<file path="src/rtl/sdram_frame_reader_pkg.sv">
// +--------------------------------------------------------------------+
// | sdram_frame_reader_pkg                                             |
// | Shared frame-size defaults, SDRAM rw encoding and FSM states.      |
// | Rev 1.0                                                            |
// +--------------------------------------------------------------------+
`default_nettype none

package sdram_frame_reader_pkg;

  localparam int unsigned DEF_FRAME_WIDTH  = 640;
  localparam int unsigned DEF_FRAME_HEIGHT = 480;
  localparam int unsigned DEF_PIXEL_BITS   = 16;
  localparam int unsigned DEF_ADDR_BITS    = 24;
  localparam int unsigned DEF_BURST_LEN    = 8;

  localparam logic SDRAM_RW_READ = 1'b1;

  typedef enum logic [2:0] {
    ST_IDLE      = 3'd0,
    ST_REQ       = 3'd1,
    ST_WAIT_DATA = 3'd2,
    ST_DRAIN     = 3'd3,
    ST_DONE      = 3'd4
  } state_e;

  // Counters never collapse to zero width, even for a depth of one.
  function automatic int unsigned clog2_min1(input int unsigned n);
    return (n > 1) ? $clog2(n) : 1;
  endfunction

endpackage

`default_nettype wire

</file>
<file path="src/rtl/sdram_frame_reader_burst_buffer.sv">
// +--------------------------------------------------------------------+
// | sdram_frame_reader_burst_buffer                                    |
// | One-burst register file with wrapping pointers and full/empty.     |
// | Rev 1.0                                                            |
// +--------------------------------------------------------------------+
`default_nettype none

module sdram_frame_reader_burst_buffer
  import sdram_frame_reader_pkg::*;
#(
  parameter int unsigned Depth = DEF_BURST_LEN,
  parameter int unsigned Width = DEF_PIXEL_BITS
) (
  input  logic             CLK,
  input  logic             RST,
  input  logic             wr_en_i,
  input  logic [Width-1:0] wr_data_i,
  input  logic             rd_adv_i,
  output logic [Width-1:0] rd_data_o,
  output logic             full_o,
  output logic             empty_o,
  output logic             wr_last_o,
  output logic             rd_last_o
);

  localparam int unsigned PtrW = clog2_min1(Depth);
  localparam int unsigned CntW = $clog2(Depth + 1);

  logic [Width-1:0] mem_q [Depth];
  logic [PtrW-1:0]  wr_ptr_q;
  logic [PtrW-1:0]  rd_ptr_q;
  logic [CntW-1:0]  count_q;

  assign wr_last_o = (wr_ptr_q == PtrW'(Depth - 1));
  assign rd_last_o = (rd_ptr_q == PtrW'(Depth - 1));
  assign full_o    = (count_q == CntW'(Depth));
  assign empty_o   = (count_q == '0);
  assign rd_data_o = mem_q[rd_ptr_q];

  // Storage carries no reset; only the pointers define what is valid.
  always_ff @(posedge CLK) begin
    if (wr_en_i) begin
      mem_q[wr_ptr_q] <= wr_data_i;
    end
  end

  always_ff @(posedge CLK) begin
    if (RST) begin
      wr_ptr_q <= '0;
      rd_ptr_q <= '0;
      count_q  <= '0;
    end else begin
      if (wr_en_i) begin
        wr_ptr_q <= wr_last_o ? '0 : wr_ptr_q + 1'b1;
      end
      if (rd_adv_i) begin
        rd_ptr_q <= rd_last_o ? '0 : rd_ptr_q + 1'b1;
      end
      case ({wr_en_i, rd_adv_i})
        2'b10:   count_q <= count_q + 1'b1;
        2'b01:   count_q <= count_q - 1'b1;
        default: count_q <= count_q;
      endcase
    end
  end

endmodule

`default_nettype wire

</file>
<file path="src/rtl/sdram_frame_reader.sv">
// +--------------------------------------------------------------------+
// | sdram_frame_reader                                                 |
// | Reads a frame back from SDRAM in bursts and streams raster pixels. |
// | Rev 1.0                                                            |
// +--------------------------------------------------------------------+
`default_nettype none

module sdram_frame_reader
  import sdram_frame_reader_pkg::*;
#(
  parameter int unsigned FrameWidth        = DEF_FRAME_WIDTH,
  parameter int unsigned FrameHeight       = DEF_FRAME_HEIGHT,
  parameter int unsigned PixelBitWidth     = DEF_PIXEL_BITS,
  parameter int unsigned AddressWidthSDRAM = DEF_ADDR_BITS,
  parameter int unsigned BurstLengthSDRAM  = DEF_BURST_LEN,
  parameter logic [AddressWidthSDRAM-1:0] FrameBaseAddr = '0
) (
  input  logic                         CLK,
  input  logic                         RST,
  input  logic                         i_start,
  output logic                         o_enable,
  output logic                         o_rw,
  output logic [AddressWidthSDRAM-1:0] o_addr,
  input  logic                         i_busy,
  input  logic [PixelBitWidth-1:0]     i_data,
  input  logic                         i_valid,
  output logic [PixelBitWidth-1:0]     o_pixel,
  output logic                         o_pixel_valid,
  input  logic                         i_pixel_accept,
  output logic                         o_busy,
  output logic                         o_frame_done
);

  localparam int unsigned NumPixels = FrameWidth * FrameHeight;
  localparam int unsigned NumBursts = NumPixels / BurstLengthSDRAM;
  localparam int unsigned BurstIdxW = clog2_min1(NumBursts);
  localparam int unsigned AW        = AddressWidthSDRAM;

  if ((NumPixels % BurstLengthSDRAM) != 0) begin : g_bad_burst_len
    $error("frame pixel count must be a multiple of BurstLengthSDRAM");
  end

  state_e                  state_q;
  logic [BurstIdxW-1:0]    burst_idx_q;
  logic [BurstIdxW-1:0]    burst_idx_d;
  logic [AW-1:0]           addr_q;
  logic [AW-1:0]           addr_d;
  logic                    enable_q;
  logic                    rw_q;
  logic                    pixel_valid_q;
  logic                    busy_q;
  logic                    frame_done_q;

  logic                    w_wr_en;
  logic                    w_rd_adv;
  logic [PixelBitWidth-1:0] w_rd_data;
  logic                    w_full;
  logic                    w_empty;
  logic                    w_wr_last;
  logic                    w_rd_last;
  logic                    w_last_burst;

  // Address arithmetic is deliberately modulo 2^AW.
  always_comb begin
    burst_idx_d = burst_idx_q + 1'b1;
    addr_d      = FrameBaseAddr + AW'(burst_idx_d) * AW'(BurstLengthSDRAM);
  end

  assign w_last_burst = (burst_idx_q == BurstIdxW'(NumBursts - 1));
  assign w_wr_en      = (state_q == ST_WAIT_DATA) && i_valid && !w_full;
  assign w_rd_adv     = (state_q == ST_DRAIN) && i_pixel_accept && !w_empty;

  sdram_frame_reader_burst_buffer #(
    .Depth (BurstLengthSDRAM),
    .Width (PixelBitWidth)
  ) u_buf (
    .CLK       (CLK),
    .RST       (RST),
    .wr_en_i   (w_wr_en),
    .wr_data_i (i_data),
    .rd_adv_i  (w_rd_adv),
    .rd_data_o (w_rd_data),
    .full_o    (w_full),
    .empty_o   (w_empty),
    .wr_last_o (w_wr_last),
    .rd_last_o (w_rd_last)
  );

  always_ff @(posedge CLK) begin
    if (RST) begin
      state_q       <= ST_IDLE;
      burst_idx_q   <= '0;
      addr_q        <= '0;
      enable_q      <= 1'b0;
      rw_q          <= 1'b0;
      pixel_valid_q <= 1'b0;
      busy_q        <= 1'b0;
      frame_done_q  <= 1'b0;
    end else begin
      frame_done_q <= 1'b0;
      case (state_q)
        ST_IDLE: begin
          if (i_start) begin
            state_q     <= ST_REQ;
            burst_idx_q <= '0;
            addr_q      <= FrameBaseAddr;
            enable_q    <= 1'b1;
            rw_q        <= SDRAM_RW_READ;
            busy_q      <= 1'b1;
          end
        end
        ST_REQ: begin
          if (!i_busy) begin
            state_q  <= ST_WAIT_DATA;
            enable_q <= 1'b0;
            rw_q     <= 1'b0;
          end
        end
        ST_WAIT_DATA: begin
          if (w_wr_en && w_wr_last) begin
            state_q       <= ST_DRAIN;
            pixel_valid_q <= 1'b1;
          end
        end
        ST_DRAIN: begin
          if (w_rd_adv && w_rd_last) begin
            pixel_valid_q <= 1'b0;
            if (w_last_burst) begin
              state_q      <= ST_DONE;
              frame_done_q <= 1'b1;
              busy_q       <= 1'b0;
            end else begin
              state_q     <= ST_REQ;
              burst_idx_q <= burst_idx_d;
              addr_q      <= addr_d;
              enable_q    <= 1'b1;
              rw_q        <= SDRAM_RW_READ;
            end
          end
        end
        ST_DONE: begin
          state_q <= ST_IDLE;
        end
        default: begin
          state_q <= ST_IDLE;
        end
      endcase
    end
  end

  assign o_enable      = enable_q;
  assign o_rw          = rw_q;
  assign o_addr        = addr_q;
  assign o_pixel_valid = pixel_valid_q;
  assign o_pixel       = pixel_valid_q ? w_rd_data : '0;
  assign o_busy        = busy_q;
  assign o_frame_done  = frame_done_q;

endmodule

`default_nettype wire

</file>
<file path="config.mk">
export PLATFORM = asap7
export DESIGN_NAME = sdram_frame_reader
export DESIGN_NICKNAME = d
export VERILOG_FILES = /design/src/rtl/sdram_frame_reader_pkg.sv /design/src/rtl/sdram_frame_reader_burst_buffer.sv /design/src/rtl/sdram_frame_reader.sv
export SDC_FILE = /design/constraint.sdc
export NUM_CORES = 1
export LEC_CHECK = 0
export BUFFER_PORTS_ARGS = -buffer_cell BUFx2_ASAP7_75t_R
export CAP_MARGIN = 10
export CORE_ASPECT_RATIO = 0.5
export CORE_MARGIN = 1.5
export CORE_UTILIZATION = 55
export CORNER = WC
export CTS_CLUSTER_DIAMETER = 50
export DETAILED_ROUTE_END_ITERATION = 6
export PLACE_DENSITY = 0.79
export SLEW_MARGIN = 0
export SYNTH_ARGS = -nofsm -noshare
export SYNTH_HDL_FRONTEND = slang
export SYNTH_SLANG_ARGS = --single-unit
</file>
<file path="constraint.sdc">
# times in ps, capacitances in fF
create_clock -name CLK -period 460 [get_ports CLK]
set_input_delay 69 -clock CLK [delete_from_list [all_inputs] [get_ports CLK]]
set_output_delay 69 -clock CLK [all_outputs]
set_load 10 [all_outputs]
</file>
<file path="asap7_excerpts/config.mk">
# Some lines of asap7/config.mk
# The design's config.mk overrides what is set with ?=.
export DONT_USE_CELLS          = *x1p*_ASAP7* *xp*_ASAP7*
export DONT_USE_CELLS          += SDF* ICG*
export MIN_ROUTING_LAYER       ?= M2
export MIN_CLK_ROUTING_LAYER   ?= M4
export MAX_ROUTING_LAYER       ?= M7
</file>
<file path="asap7_excerpts/tech.lef">
# Some lines of asap7/lef/asap7_tech_1x_201209.lef
LAYER M2
  TYPE ROUTING ;
  DIRECTION HORIZONTAL ;
  WIDTH 0.018 ;
  PITCH 0.045 0.036 ;
END M2
LAYER M3
  TYPE ROUTING ;
  DIRECTION VERTICAL ;
  PITCH 0.036 ;
  WIDTH 0.018 ;
END M3
LAYER M4
  TYPE ROUTING ;
  DIRECTION HORIZONTAL ;
  PITCH 0.048 ;
  WIDTH 0.024 ;
END M4
LAYER M5
  TYPE ROUTING ;
  DIRECTION VERTICAL ;
  PITCH 0.048 ;
  WIDTH 0.024 ;
END M5
LAYER M6
  TYPE ROUTING ;
  DIRECTION HORIZONTAL ;
  PITCH 0.064 ;
  WIDTH 0.032 ;
END M6
LAYER M7
  TYPE ROUTING ;
  DIRECTION VERTICAL ;
  PITCH 0.064 ;
  WIDTH 0.032 ;
  TYPE ROUTING ;
  DIRECTION VERTICAL ;
END M7
# Some lines of asap7/lef/asap7sc7p5t_28_R_1x_220121a.lef
SITE asap7sc7p5t
  CLASS CORE ;
  SIZE 0.054 BY 0.270 ;
END asap7sc7p5t
</file>
<file path="asap7_excerpts/setRC.tcl">
# Some lines of asap7/setRC.tcl
# kohm/um and fF/um, for estimates until the routed wires are extracted.
set_layer_rc -layer M2 -resistance 4.62311E-02 -capacitance 1.84542E-01
set_layer_rc -layer M3 -resistance 3.63251E-02 -capacitance 1.53955E-01
set_layer_rc -layer M4 -resistance 2.03083E-02 -capacitance 1.89434E-01
set_layer_rc -layer M5 -resistance 1.93005E-02 -capacitance 1.71593E-01
set_layer_rc -layer M6 -resistance 1.18619E-02 -capacitance 1.76146E-01
set_layer_rc -layer M7 -resistance 1.25311E-02 -capacitance 1.47030E-01
set_wire_rc -signal -resistance 3.23151E-02 -capacitance 1.73323E-01
set_wire_rc -clock -resistance 5.13971E-02 -capacitance 1.44549E-01
</file>
<file path="asap7_excerpts/cells.lib">
/* Parts of the Liberty data used for synthesis and timing (excerpt, values as in the source).
   Cells: for some kinds of gate, the type with the most total area after synthesis of run 1. It
   also covers part of the worst setup path after layout of run 1. Delay tables are given for some
   arcs of that path, cut to the rows and columns near its slews and loads. Where several tables fit
   an arc's edges, the slowest sets its delay; tables that set no delay on this path are left out.
   Further tables are examples, with their first few index points only. Units and nominal
   conditions, the same in each file, are given once. Everything else is left out. */
/* asap7/lib/NLDM/asap7sc7p5t_INVBUF_RVT_SS_nldm_220122.lib.gz */
library (asap7sc7p5t_INVBUF_RVT_SS_nldm_211120) {
  delay_model : table_lookup;
  capacitive_load_unit (1,ff);
  leakage_power_unit : "1pW";
  time_unit : "1ps";
  voltage_unit : "1V";
  nom_temperature : 100;
  nom_voltage : 0.63;
  operating_conditions (PVT_0P63V_100C) {
    process : 1;
    temperature : 100;
    voltage : 0.63;
  }
  lu_table_template (delay_template_7x7_x1) {
    variable_1 : input_net_transition;
    variable_2 : total_output_net_capacitance;
  }
  cell (BUFx6f_ASAP7_75t_R) {
    area : 0.1458;
    pin (Y) {
      direction : output;
      function : "A";
      max_capacitance : 184.32;
      timing () {
        related_pin : "A";
        timing_sense : positive_unate;
        timing_type : combinational;
        cell_fall (delay_template_7x7_x1) {
          index_1 ("20, 40, 80");
          index_2 ("5.76, 11.52");
          values ( \
            "32.1925, 37.8381", \
            "39.0962, 44.7122", \
            "49.4843, 55.4354" \
          );
        }
      }
    }
    pin (A) {
      direction : input;
      capacitance : 1.11924;
      rise_capacitance : 1.11924;
      fall_capacitance : 1.11802;
    }
  }
}
/* asap7/lib/NLDM/asap7sc7p5t_OA_RVT_SS_nldm_211120.lib.gz */
library (asap7sc7p5t_OA_RVT_SS_nldm_211120) {
  lu_table_template (delay_template_7x7_x1) {
    variable_1 : input_net_transition;
    variable_2 : total_output_net_capacitance;
  }
  cell (OA211x2_ASAP7_75t_R) {
    area : 0.11664;
    pin (Y) {
      direction : output;
      function : "(A1 * B * C) + (A2 * B * C)";
      max_capacitance : 92.16;
      timing () {
        related_pin : "C";
        timing_sense : positive_unate;
        timing_type : combinational;
        when : "(A1 * !A2 * B)";
        cell_rise (delay_template_7x7_x1) {
          index_1 ("10, 20, 40");
          index_2 ("1.44, 2.88");
          values ( \
            "40.7108, 47.2193", \
            "42.9382, 49.4566", \
            "46.8606, 53.3155" \
          );
        }
      }
    }
    pin (A1) {
      direction : input;
      capacitance : 0.452518;
      rise_capacitance : 0.450054;
      fall_capacitance : 0.452518;
    }
    pin (A2) {
      direction : input;
      capacitance : 0.481403;
      rise_capacitance : 0.481403;
      fall_capacitance : 0.480953;
    }
    pin (B) {
      direction : input;
      capacitance : 0.364942;
      rise_capacitance : 0.364942;
      fall_capacitance : 0.359935;
    }
    pin (C) {
      direction : input;
      capacitance : 0.375156;
      rise_capacitance : 0.375156;
      fall_capacitance : 0.368269;
    }
  }
  cell (OA21x2_ASAP7_75t_R) {
    area : 0.10206;
    leakage_power () {
      value : 2495.68;
    }
    pin (Y) {
      direction : output;
      function : "(A1 * B) + (A2 * B)";
      max_capacitance : 92.16;
    }
    pin (A1) {
      direction : input;
      capacitance : 0.513005;
      rise_capacitance : 0.508331;
      fall_capacitance : 0.513005;
    }
    pin (A2) {
      direction : input;
      capacitance : 0.542924;
      rise_capacitance : 0.542924;
      fall_capacitance : 0.542145;
    }
    pin (B) {
      direction : input;
      capacitance : 0.531608;
      rise_capacitance : 0.531608;
      fall_capacitance : 0.525547;
    }
  }
}
/* asap7/lib/NLDM/asap7sc7p5t_SEQ_RVT_SS_nldm_220123.lib */
library (asap7sc7p5t_SEQ_RVT_SS_nldm_220123) {
  lu_table_template (delay_template_7x7) {
    variable_1 : input_net_transition;
    variable_2 : total_output_net_capacitance;
  }
  power_lut_template (passive_power_template_7x1) {
    variable_1 : input_transition_time;
  }
  cell (DFFHQNx1_ASAP7_75t_R) {
    area : 0.2916;
    leakage_power () {
      value : 3148.24;
    }
    pin (QN) {
      direction : output;
      function : "IQN";
      max_capacitance : 46.08;
    }
    pin (CLK) {
      direction : input;
      capacitance : 0.446638;
      rise_capacitance : 0.446567;
      fall_capacitance : 0.446638;
      internal_power () {
        when : "(!D * !QN)";
        fall_power (passive_power_template_7x1) {
          index_1 ("5, 10, 20");
          values ( \
            "0.451302, 0.449199, 0.445102" \
          );
        }
      }
    }
    pin (D) {
      direction : input;
      capacitance : 0.524726;
      rise_capacitance : 0.524726;
      fall_capacitance : 0.518657;
    }
    ff (IQN,IQNN) {
      clocked_on : "CLK";
      next_state : "!D";
    }
  }
  cell (DFFHQNx3_ASAP7_75t_R) {
    area : 0.32076;
    pin (QN) {
      direction : output;
      function : "IQN";
      max_capacitance : 92.16;
      timing () {
        related_pin : "CLK";
        timing_sense : non_unate;
        timing_type : rising_edge;
        cell_fall (delay_template_7x7) {
          index_1 ("20, 40, 80");
          index_2 ("5.76, 11.52, 23.04");
          values ( \
            "127.128, 145.661, 172.727", \
            "134.066, 152.595, 179.669", \
            "144.758, 163.283, 190.325" \
          );
        }
      }
    }
    pin (CLK) {
      direction : input;
      capacitance : 0.447474;
      rise_capacitance : 0.447474;
      fall_capacitance : 0.446853;
    }
    pin (D) {
      direction : input;
      capacitance : 0.52504;
      rise_capacitance : 0.52504;
      fall_capacitance : 0.518945;
    }
    ff (IQN,IQNN) {
      clocked_on : "CLK";
      next_state : "!D";
    }
  }
}
/* asap7/lib/NLDM/asap7sc7p5t_SIMPLE_RVT_SS_nldm_211120.lib.gz */
library (asap7sc7p5t_SIMPLE_RVT_SS_nldm_211120) {
  lu_table_template (delay_template_7x7_x1) {
    variable_1 : input_net_transition;
    variable_2 : total_output_net_capacitance;
  }
  cell (NAND2x1_ASAP7_75t_R) {
    area : 0.08748;
    leakage_power () {
      value : 1019.9;
    }
    pin (Y) {
      direction : output;
      function : "(!A) + (!B)";
      max_capacitance : 46.08;
    }
    pin (A) {
      direction : input;
      capacitance : 0.924899;
      rise_capacitance : 0.924899;
      fall_capacitance : 0.89242;
    }
    pin (B) {
      direction : input;
      capacitance : 0.924444;
      rise_capacitance : 0.924352;
      fall_capacitance : 0.924444;
    }
  }
  cell (OR3x1_ASAP7_75t_R) {
    area : 0.08748;
    pin (Y) {
      direction : output;
      function : "(A) + (B) + (C)";
      max_capacitance : 46.08;
      timing () {
        related_pin : "B";
        timing_sense : positive_unate;
        timing_type : combinational;
        cell_rise (delay_template_7x7_x1) {
          index_1 ("5, 10, 20");
          index_2 ("0.72, 1.44");
          values ( \
            "19.8932, 24.8059", \
            "21.7211, 26.6396", \
            "25.2078, 30.1148" \
          );
        }
      }
    }
    pin (A) {
      direction : input;
      capacitance : 0.549179;
      rise_capacitance : 0.549179;
      fall_capacitance : 0.548439;
    }
    pin (B) {
      direction : input;
      capacitance : 0.510903;
      rise_capacitance : 0.504309;
      fall_capacitance : 0.510903;
    }
    pin (C) {
      direction : input;
      capacitance : 0.511424;
      rise_capacitance : 0.50249;
      fall_capacitance : 0.511424;
    }
  }
}
</file>
## Use of the excerpt's cells after synthesis of run 1

Cells by type:

| library cell | count | area (µm²) |
|---|---|---|
| DFFHQNx1 | 164 | 47.822 |
| NAND2x1 | 202 | 17.671 |
| OA21x2 | 135 | 13.778 |
| OA211x2 | 77 | 8.981 |
| OR3x1 | 52 | 4.549 |
| BUFx6f | 3 | 0.437 |
| other types (30) | 319 | 25.471 |
| total | 952 | 118.710 |

## Slew, load and delay along the final worst setup path of run 1

Loads are pin plus wire capacitance. Wire resistance can move a delay away from a plain table lookup.

- Kind: register -> output
- Clock arrival at the launching flip-flop: 125.7 ps

Arcs:

| library cell | pins | edges | wire delay to the input (ps) | slew at the input (ps) | output load (fF) | cell delay (ps) | output arrival (ps) |
|---|---|---|---|---|---|---|---|
| DFFHQNx3 | CLK -> QN | rise -> fall | 0.0 | 23.1 | 6.67 | 131.0 | 256.7 |
| BUFx6f | A -> Y | fall -> fall | 0.3 | 68.0 | 8.94 | 48.9 | 305.9 |
| BUFx6f | A -> Y | fall -> fall | 2.0 | 26.3 | 6.27 | 34.7 | 342.5 |
| NAND2x1 | B -> Y | fall -> rise | 0.6 | 18.4 | 0.49 | 15.4 | 358.5 |
| OA211x2 | C -> Y | rise -> rise | 0.0 | 26.5 | 0.61 | 40.5 | 399.0 |
| OR3x1 | B -> Y | rise -> rise | 0.0 | 16.9 | 0.56 | 23.0 | 422.1 |
| AND3x1 | B -> Y | rise -> rise | 0.0 | 16.0 | 1.65 | 43.7 | 465.8 |
| BUFx6f | A -> Y | rise -> rise | 0.2 | 33.2 | 10.19 | 38.9 | 504.9 |

- Arrival: 505.8 ps
- Data required time: 391.0 ps
- Slack: -114.8 ps

==> results of run 1 <==
## layout make-up
class                      count  area, µm²
sequential                   164       47.9
timing repair buffer         130       14.0
clock inverter                 7      0.671
multi-input combinational    590       59.4
inverter                     109       4.78
fill                        1035       78.5
tie                            8      0.350
clock buffer                  24       4.96
tap                           76       2.22
## registers in the layout, summed over array words and instances, names as in the netlist, named ones only
register and flops:
u_buf.mem_q 128, burst_idx_q 16, u_buf.count_q 4, state_q 3
u_buf.rd_ptr_q 3, u_buf.wr_ptr_q 3, o_busy 1, o_frame_done 1
o_pixel_valid 1, o_rw 1
## stage by stage
stage	cells	total power (W)	cell area, µm²
4_1_cts	1105	0.00103	133
5_1_grt	1108	0.00105	134
2_1_floorplan	959	0.000674	119
6_report	1108	0.00103	134
3_3_place_gp	1049	0.000705	123
3_5_place_dp	1049	0.000708	123
## timing repair
item                                    CTS  global route
setup buffers                             4             1
endpoints found under the setup margin   16            19
pin swaps                                 8            23
hold endpoints to repair                129             1
hold buffers                             17             1
resized for setup                        83            19
cloned                                    4             3
## worst paths after layout
kind	from	endpoint	cells after the start	slack [ps]
hold / removal	i_start	burst_idx_q[13]$_SDFFE_PP0P_	4	10
setup reg to reg	u_buf.count_q[2]$_SDFFE_PP0P_	u_buf.mem_q[7][8]$_DFFE_PP_	6	12
hold reg to reg	u_buf.rd_ptr_q[2]$_SDFFE_PP0P_	flip-flop	2	96
setup / recovery	flip-flop	o_pixel[5]	7	-115
## logic make-up (layout without fill, tap and decap cells)
kind of cell    after synthesis  in the layout  synth area share [%]
fa+ha+maj                     1              1                 0.172
compound gates              246            246                  23.3
xor+xnor                      3              3                 0.405
buf+inv                     197            270                  9.89
simple gates                340            340                  25.9
other cells                   1              8                0.0368
flops                       164            164                  40.3
## layer usage
layer / up-vias / track usage [%]
M7: - / 0
M6: 0 / 0
M5: 0 / 1.92
M4: 60 / 3.25
M3: 468 / 16.8
M2: 4516 / 21.1
M1: 3279 / -
## synth_stat cells (all sizes together) (2+ instances only)
cell	count
NAND2	203
DFFHQN	164
OA21	135
INV	109
BUF	88
OA211	77
OR3	53
AND3	30
OR4	11
NOR2	10
OR5	10
AO31	9
OR2	9
AND2	8
AO21	8
AOI21	6
OAI21	6
NOR3	3
AND4	2
AO32	2
XNOR2	2
## placed cells by master, fill, tap and decap left out, types with 8 or more instances in the layout
cell                  instances
AND2x2_ASAP7_75t_R            8
AND3x1_ASAP7_75t_R           27
AO21x1_ASAP7_75t_R            8
AO31x2_ASAP7_75t_R            9
BUFx10_ASAP7_75t_R           18
BUFx12f_ASAP7_75t_R          11
BUFx2_ASAP7_75t_R            82
BUFx6f_ASAP7_75t_R           31
DFFHQNx1_ASAP7_75t_R        163
INVx1_ASAP7_75t_R           108
NAND2x1_ASAP7_75t_R         197
NOR2x1_ASAP7_75t_R           10
OA211x2_ASAP7_75t_R          77
OA21x2_ASAP7_75t_R          135
OR2x2_ASAP7_75t_R             8
OR3x1_ASAP7_75t_R            51
OR4x1_ASAP7_75t_R             9
OR5x1_ASAP7_75t_R            10
TIELOx1_ASAP7_75t_R           8
## power by group
part	switching (W)	total, W	leakage, nW	internal, W
registers	0.0000328	0.000431	515	0.000398
logic	0.000134	0.000282	1180	0.000146
clock network	0.000130	0.000313	114	0.000183
## tightest hold or removal path, delay by kind of cell
kind,cells,cell delay [ps]
AOI/OAI and AO/OA,1,19
buffers and inverters,2,46
and+or+nand+nor,1,25
==> metrics list, run 1 <==
- In this run the remaining antenna-violating nets after routing total 0.
* Max rail drop VDD: 4.20 mV
* Largest delay contributor family on the critical path: flip-flops
* Post-synth ARST share: 0%
- Number of I/O port buffers: 58
- Routability Congestion: 0.549
- The tree is rooted in a BUFx4_ASAP7_75t_R.
- Number of distinct library cells after synthesis: 36
- For this run, the number of Yosys warnings is 1.
* Type of the worst setup path: reg2out
- Clock-pin slew was measured on the worst setup and hold paths at 24 ps.
- In the synthesized netlist, the number of instances is 952.
* Clock Skews: 7.84 ps
* Top cell type's share of synthesized area: 40.3%
- Remaining max-slew budget at the tightest pin: 62.1%
* Syn-to-layout area delta: 13.1%
- Power density over cell area: 7640 mW/mm²
- The number of antenna diodes in the final layout is 0.
- Setup total negative slack on the finished layout was measured at -1766 ps.
- STA classifies the critical path endpoint as an output pin.
* Crit-path max FO: 7
* Seq cells post-synth: 164
* Via Count: 8323
- The via count of the first global-routing pass was 7562.
- Ports placed on the boundary: 67
- Worst path buffer plus inverter count: 3
* Worst path cell trace: BUFx6f > BUFx6f > NAND2x1 > OA211x2 > OR3x1 > AND3x1 > BUFx6f
* Total length of routed M4 wires: 263 µm
- First-pass GRT wire length: 3650 µm
* Count of TritonRoute iterations in the first routing pass: 4
* Startpoint types: flip-flop
- Counting the buffers created by CTS gives 17.
- Die Y: 13.4 µm
* Fraction of layout instances using a drive strength above 1: 40.5%
* Overall fraction of global-route tracks in use: 8.83%
- The die is 23.8 µm wide.
- Fin nets: 1043
* WL M2: 932 µm
- Prior to clock tree synthesis, the placed netlist has a worst setup slack of 4.61 ps.
- Data arrival time at the worst-slack endpoint: 506 ps
- Entering global routing, the biggest net connects 33 pins.
* Synth Cell Area: 119 µm²
- Critical path's largest stage delay: 131 ps
* Min Hold Slack: 9.83 ps
* Max-slew violation count: 0
* Unrepaired setup endpoints after global routing: yes
* Post-DP HPWL: 1470 µm
- The floorplan has 38 rows.
- Crit-path most repeated cell: BUFx6f_ASAP7_75t_R
* Drt wl/cell: 2.09 µm
* Remaining global-route overflow: 0
- Max-cap violations in this run came to 0.
* DRC violation total after the first TritonRoute iteration: 151
- Sinks on the clock net: 164
- Synth Area per Inst: 0.125 µm²
- In this run the worst hold path is classified as in2reg.
- Once routing completed, OpenROAD measured the worst setup slack at -115 ps.
- Counting along the longest clock path gives a buffer depth of 2.
* Worst-margin pin slew: 121 ps
* Data required time of the critical path: 391 ps
- The number of hold violations in the final report came to 0.
* Total length of routed M3 wires: 1070 µm
- The floorplan step defined a die boundary enclosing 318 µm².
* Area leader, netlist: DFFHQNx1_ASAP7_75t_R
- The final layout contains routed wiring with a total length of 2310 µm.
- Final-report setup violation count: 16
- Post-Route Utilization: 63.1%
- Portion of the clock cycle consumed by the worst path in the final layout: 125%
- Most used DFF post-synth: DFFHQNx1_ASAP7_75t_R
* Static leakage: 1810 nW
- Clock latency reported for the late side of the worst-skew pair: 128 ps
- TritonCTS built the clock tree.
- Static timing analysis puts the maximum clock frequency at 1740 MHz.
* Violated checks: setup timing
- Top cells by area in the synthesized netlist: DFFHQNx1_ASAP7_75t_R, NAND2x1_ASAP7_75t_R, OA21x2_ASAP7_75t_R
* Via-per-instance ratio: 7.51
- Core area: 213 µm²
- After detailed routing, no signal wire sits above M5.
- Post-detailed-route DRC marker count: 0
* H-tree levels: 4
- The flow ran to the end, but the final reports show violations.
- Among all stages on the critical path, the largest delay is contributed by DFFHQNx3_ASAP7_75t_R.
* Proportion of synthesized chip area in sequential cells: 40.3%
- The initial utilization of the core area, before any placement, comes to 55.8%.
* Crit path time final: 575 ps
Power figures use the tool's default switching activity.
==> run 2: changes to the inputs <==
--- a/config.mk
+++ b/config.mk
@@ -13,7 +13,7 @@
 export CORNER = WC
 export CTS_CLUSTER_DIAMETER = 50
 export DETAILED_ROUTE_END_ITERATION = 6
-export PLACE_DENSITY = 0.79
+export PLACE_DENSITY_LB_ADDON = 0.2
 export SLEW_MARGIN = 0
 export SYNTH_ARGS = -nofsm -noshare
 export SYNTH_HDL_FRONTEND = slang
==> metrics list, run 2 (synthesis gave the netlist of run 1 again) <==
- Result of the run: finished, violations left
- Violated checks: setup timing
* Type of the worst setup path: reg2out
* Vias in the first global route: 7528
- Die Area: 318 µm²
- In this run the number of H-tree levels came out at 4.
* Min Hold Slack: 14.4 ps
- The core region is 213 µm².
* Total number of placement rows: 38
- The number of cells on the worst reg-to-reg path is 5.
- Max Fclk: 1760 MHz
- Startpoint types: flip-flop
- Die width: 23.8 µm
- At the later pin of the worst-skew pair, clock insertion delay measures 127 ps.
- In the final layout, the registers with the most flip-flops are u_buf.mem_q: 128 flops, burst_idx_q: 16 flops, u_buf.count_q: 4 flops.
* DRC violation total after the first TritonRoute iteration: 198
- The die is 13.4 µm tall.
- Between clock sinks in the finished design, the worst skew comes to 7.65 ps.
- Via-per-instance ratio: 7.48
- Fin nets: 1042
* Placed cell area: 123 µm²
- Setup repair after global routing could not meet its margin everywhere.
* Power density over cell area: 7480 mW/mm²
* Remaining max-slew budget at the tightest pin: 62.0%
- Portion of the clock cycle consumed by the worst path in the final layout: 123%
* Routability Congestion: 0.545
- Detail Route Antenna Nets: 0
- More flip-flops sit in one register than any other, and that register is u_buf.mem_q.
- Flip-flop count of the largest register, all copies and words added: 128
- Start of the worst register-to-register path: burst_idx_q[7]$_SDFFE_PP0P_
- Once placement completed, the tool counted placed cells totaling 1046.
* Critical path's largest stage delay: 118 ps
- Post-layout worst setup margin: -107 ps
* Number of max-cap violations: 0
- Longest Clk Path Bufs: 2
- Total length of routed M4 wires: 195 µm
- Worst-margin pin slew: 122 ps
* Crit path max-delay cell type: DFFHQNx3_ASAP7_75t_R
- Final-report hold violation count: 0
* Sinks on the clock net: 164
- The worst path in the final design needs a cycle of 567 ps, including I/O delays and setup.
- The worst-case IR drop observed on VDD is 3.29 mV.
* Count of non-filler cells in the finished layout: 1106
- The top cell types in the final layout, fill and taps aside, are NAND2x1_ASAP7_75t_R, DFFHQNx1_ASAP7_75t_R, OA21x2_ASAP7_75t_R, INVx1_ASAP7_75t_R, BUFx2_ASAP7_75t_R.
* Clock tree from TritonCTS: done
- Crit-path most repeated cell: BUFx6f_ASAP7_75t_R
- Data on the critical path arrives at its endpoint at 498 ps.
* Count of TritonRoute iterations in the first routing pass: 4
- The min-delay analysis places its worst path in the category in2reg.
- The post-route netlist has 39.9% of its cells at a drive strength greater than 1.
* Worst setup path endpoint: o_pixel[11]
- Final-report setup violation count: 16
- Buffers inserted during clock tree synthesis total 17.
- 0 antenna diodes ended up in the layout.
- The count of pins over their slew limit was 0.
* Number of I/O port buffers: 58
- The finished cells cover 133 µm².
* Register-to-register path setup slack: 10 ps
- Post-DP HPWL: 1420 µm
- In this run the static leakage power is 1790 nW.
* Drt wl/cell: 2.07 µm
- After clock tree synthesis, the clock-pin slew on the worst setup and hold paths is 23 ps.
- For this block, the routed nets add up to 2290 µm of wire.
- The worst setup path is captured at an output pin.
- The signal on the critical path passes through BUFx6f > BUFx16f > OA211x2 > OR3x1 > AND3x1 > BUFx6f.
- The area growth from synthesis to layout is 12.3%.
- Data required time of the critical path: 391 ps
- Remaining global-route overflow: 0
- WL M2: 962 µm
- Root buffer cell: BUFx4_ASAP7_75t_R
* Starting density of the core: 55.8%
* Post-detailed-route DRC marker count: 0
* Crit-path max FO: 11
- Maximum number of pins on one net before global-route repair: 33
- Across all layers, the routed design uses 8274 vias.
* Total length of routed M3 wires: 1080 µm
- Ports placed on the boundary: 67
- Capturing point of the worst reg2reg path: burst_idx_q[14]$_SDFFE_PP0P_
* Overall fraction of global-route tracks in use: 8.89%
* Most common library cell in the layout ignoring fill and taps: NAND2x1_ASAP7_75t_R
* First-pass GRT wire length: 3670 µm
-- run 2: cell types whose count changed in the layout (fill, tap and decap cells not counted), moves of 2 or more --
| cell | change |
|---|---|
| BUFx3_ASAP7_75t_R | -2 |
| INVx5_ASAP7_75t_R | +2 |
| NAND2x2_ASAP7_75t_R | -5 |
| INVx6_ASAP7_75t_R | -3 |
| NAND2x1_ASAP7_75t_R | +5 |
| BUFx2_ASAP7_75t_R | +4 |
-- run 2: worst min path at each step --
stage | startpoint | end | slack (ps) | cells after the start
after floorplan | i_data[6] | u_buf.mem_q[3][6]$_DFFE_PP_ | 86 | 1
after global placement | u_buf.mem_q[5][14]$_DFFE_PP_ | u_buf.mem_q[5][14]$_DFFE_PP_ | 97 | 2
after detailed placement | u_buf.mem_q[3][12]$_DFFE_PP_ | u_buf.mem_q[3][12]$_DFFE_PP_ | 97 | 2
after CTS | i_start | burst_idx_q[13]$_SDFFE_PP0P_ | 8 | 4
after global routing | i_start | burst_idx_q[13]$_SDFFE_PP0P_ | 10 | 4
final | i_start | burst_idx_q[13]$_SDFFE_PP0P_ | 14 | 4
-- run 2: final cells by class --
cell class / instances / area [µm²]
fillers: 1100 / 79.5
multi-input cells: 590 / 59.2
flip-flops and latches: 164 / 47.9
repair buffers: 129 / 14.0
inverters: 109 / 4.78
clock buffers: 24 / 4.42
well taps: 76 / 2.22
clock inverters: 6 / 0.525
tie cells: 8 / 0.350
-- run 2: power by group --
part           internal, W  switching (W)  total (W)  leakage (nW)
clock             0.000159       0.000123   0.000282          97.8
combinational     0.000148       0.000135   0.000284          1180
sequential        0.000398      0.0000317   0.000430           515
total             0.000705       0.000290   0.000997          1790
-- run 2: timing repair --
item                                    CTS  global route
endpoints found under the setup margin   16            18
hold endpoints to repair                130             0
setup buffers                             3             1
gates resized for setup                  84             3
gates cloned                              8             0
hold buffers                             18             0
pin swaps                                 8             0
-- run 2: routing by layer --
metal | global-route usage (%) | vias to the layer above | part of all wire, %
M1 | - | 3276 | -
M2 | 20.8 | 4526 | 42
M3 | 17.6 | 417 | 47
M4 | 2.47 | 55 | 8.5
M5 | 2.43 | 0 | 2.4
M6 | 0 | 0 | 0
M7 | 0 | - | 0
-- run 2: critical path, delay by kind of cell, from the launching register on --
kind / cells / cell delay (ps)
DFF: 1 / 118
AOI/OAI and AO/OA: 1 / 49
and+or+nand+nor: 2 / 81
buffers and inverters: 3 / 120
-- run 2: through the flow --
| stage | total power, W | util [%] | worst slack (ps) | TNS, ps |
|---|---|---|---|---|
| after floorplan | 0.000674 | - | 10.6 | 0 |
| after global placement | 0.000707 | 57.6 | 7.40 | 0 |
| after detailed placement | 0.000709 | 57.6 | 3.06 | 0 |
| after CTS | 0.000999 | 62.5 | -106 | -1654 |
| after global routing | 0.00103 | 62.6 | -124 | -1907 |
| final | 0.000997 | 62.6 | -107 | -1612 |
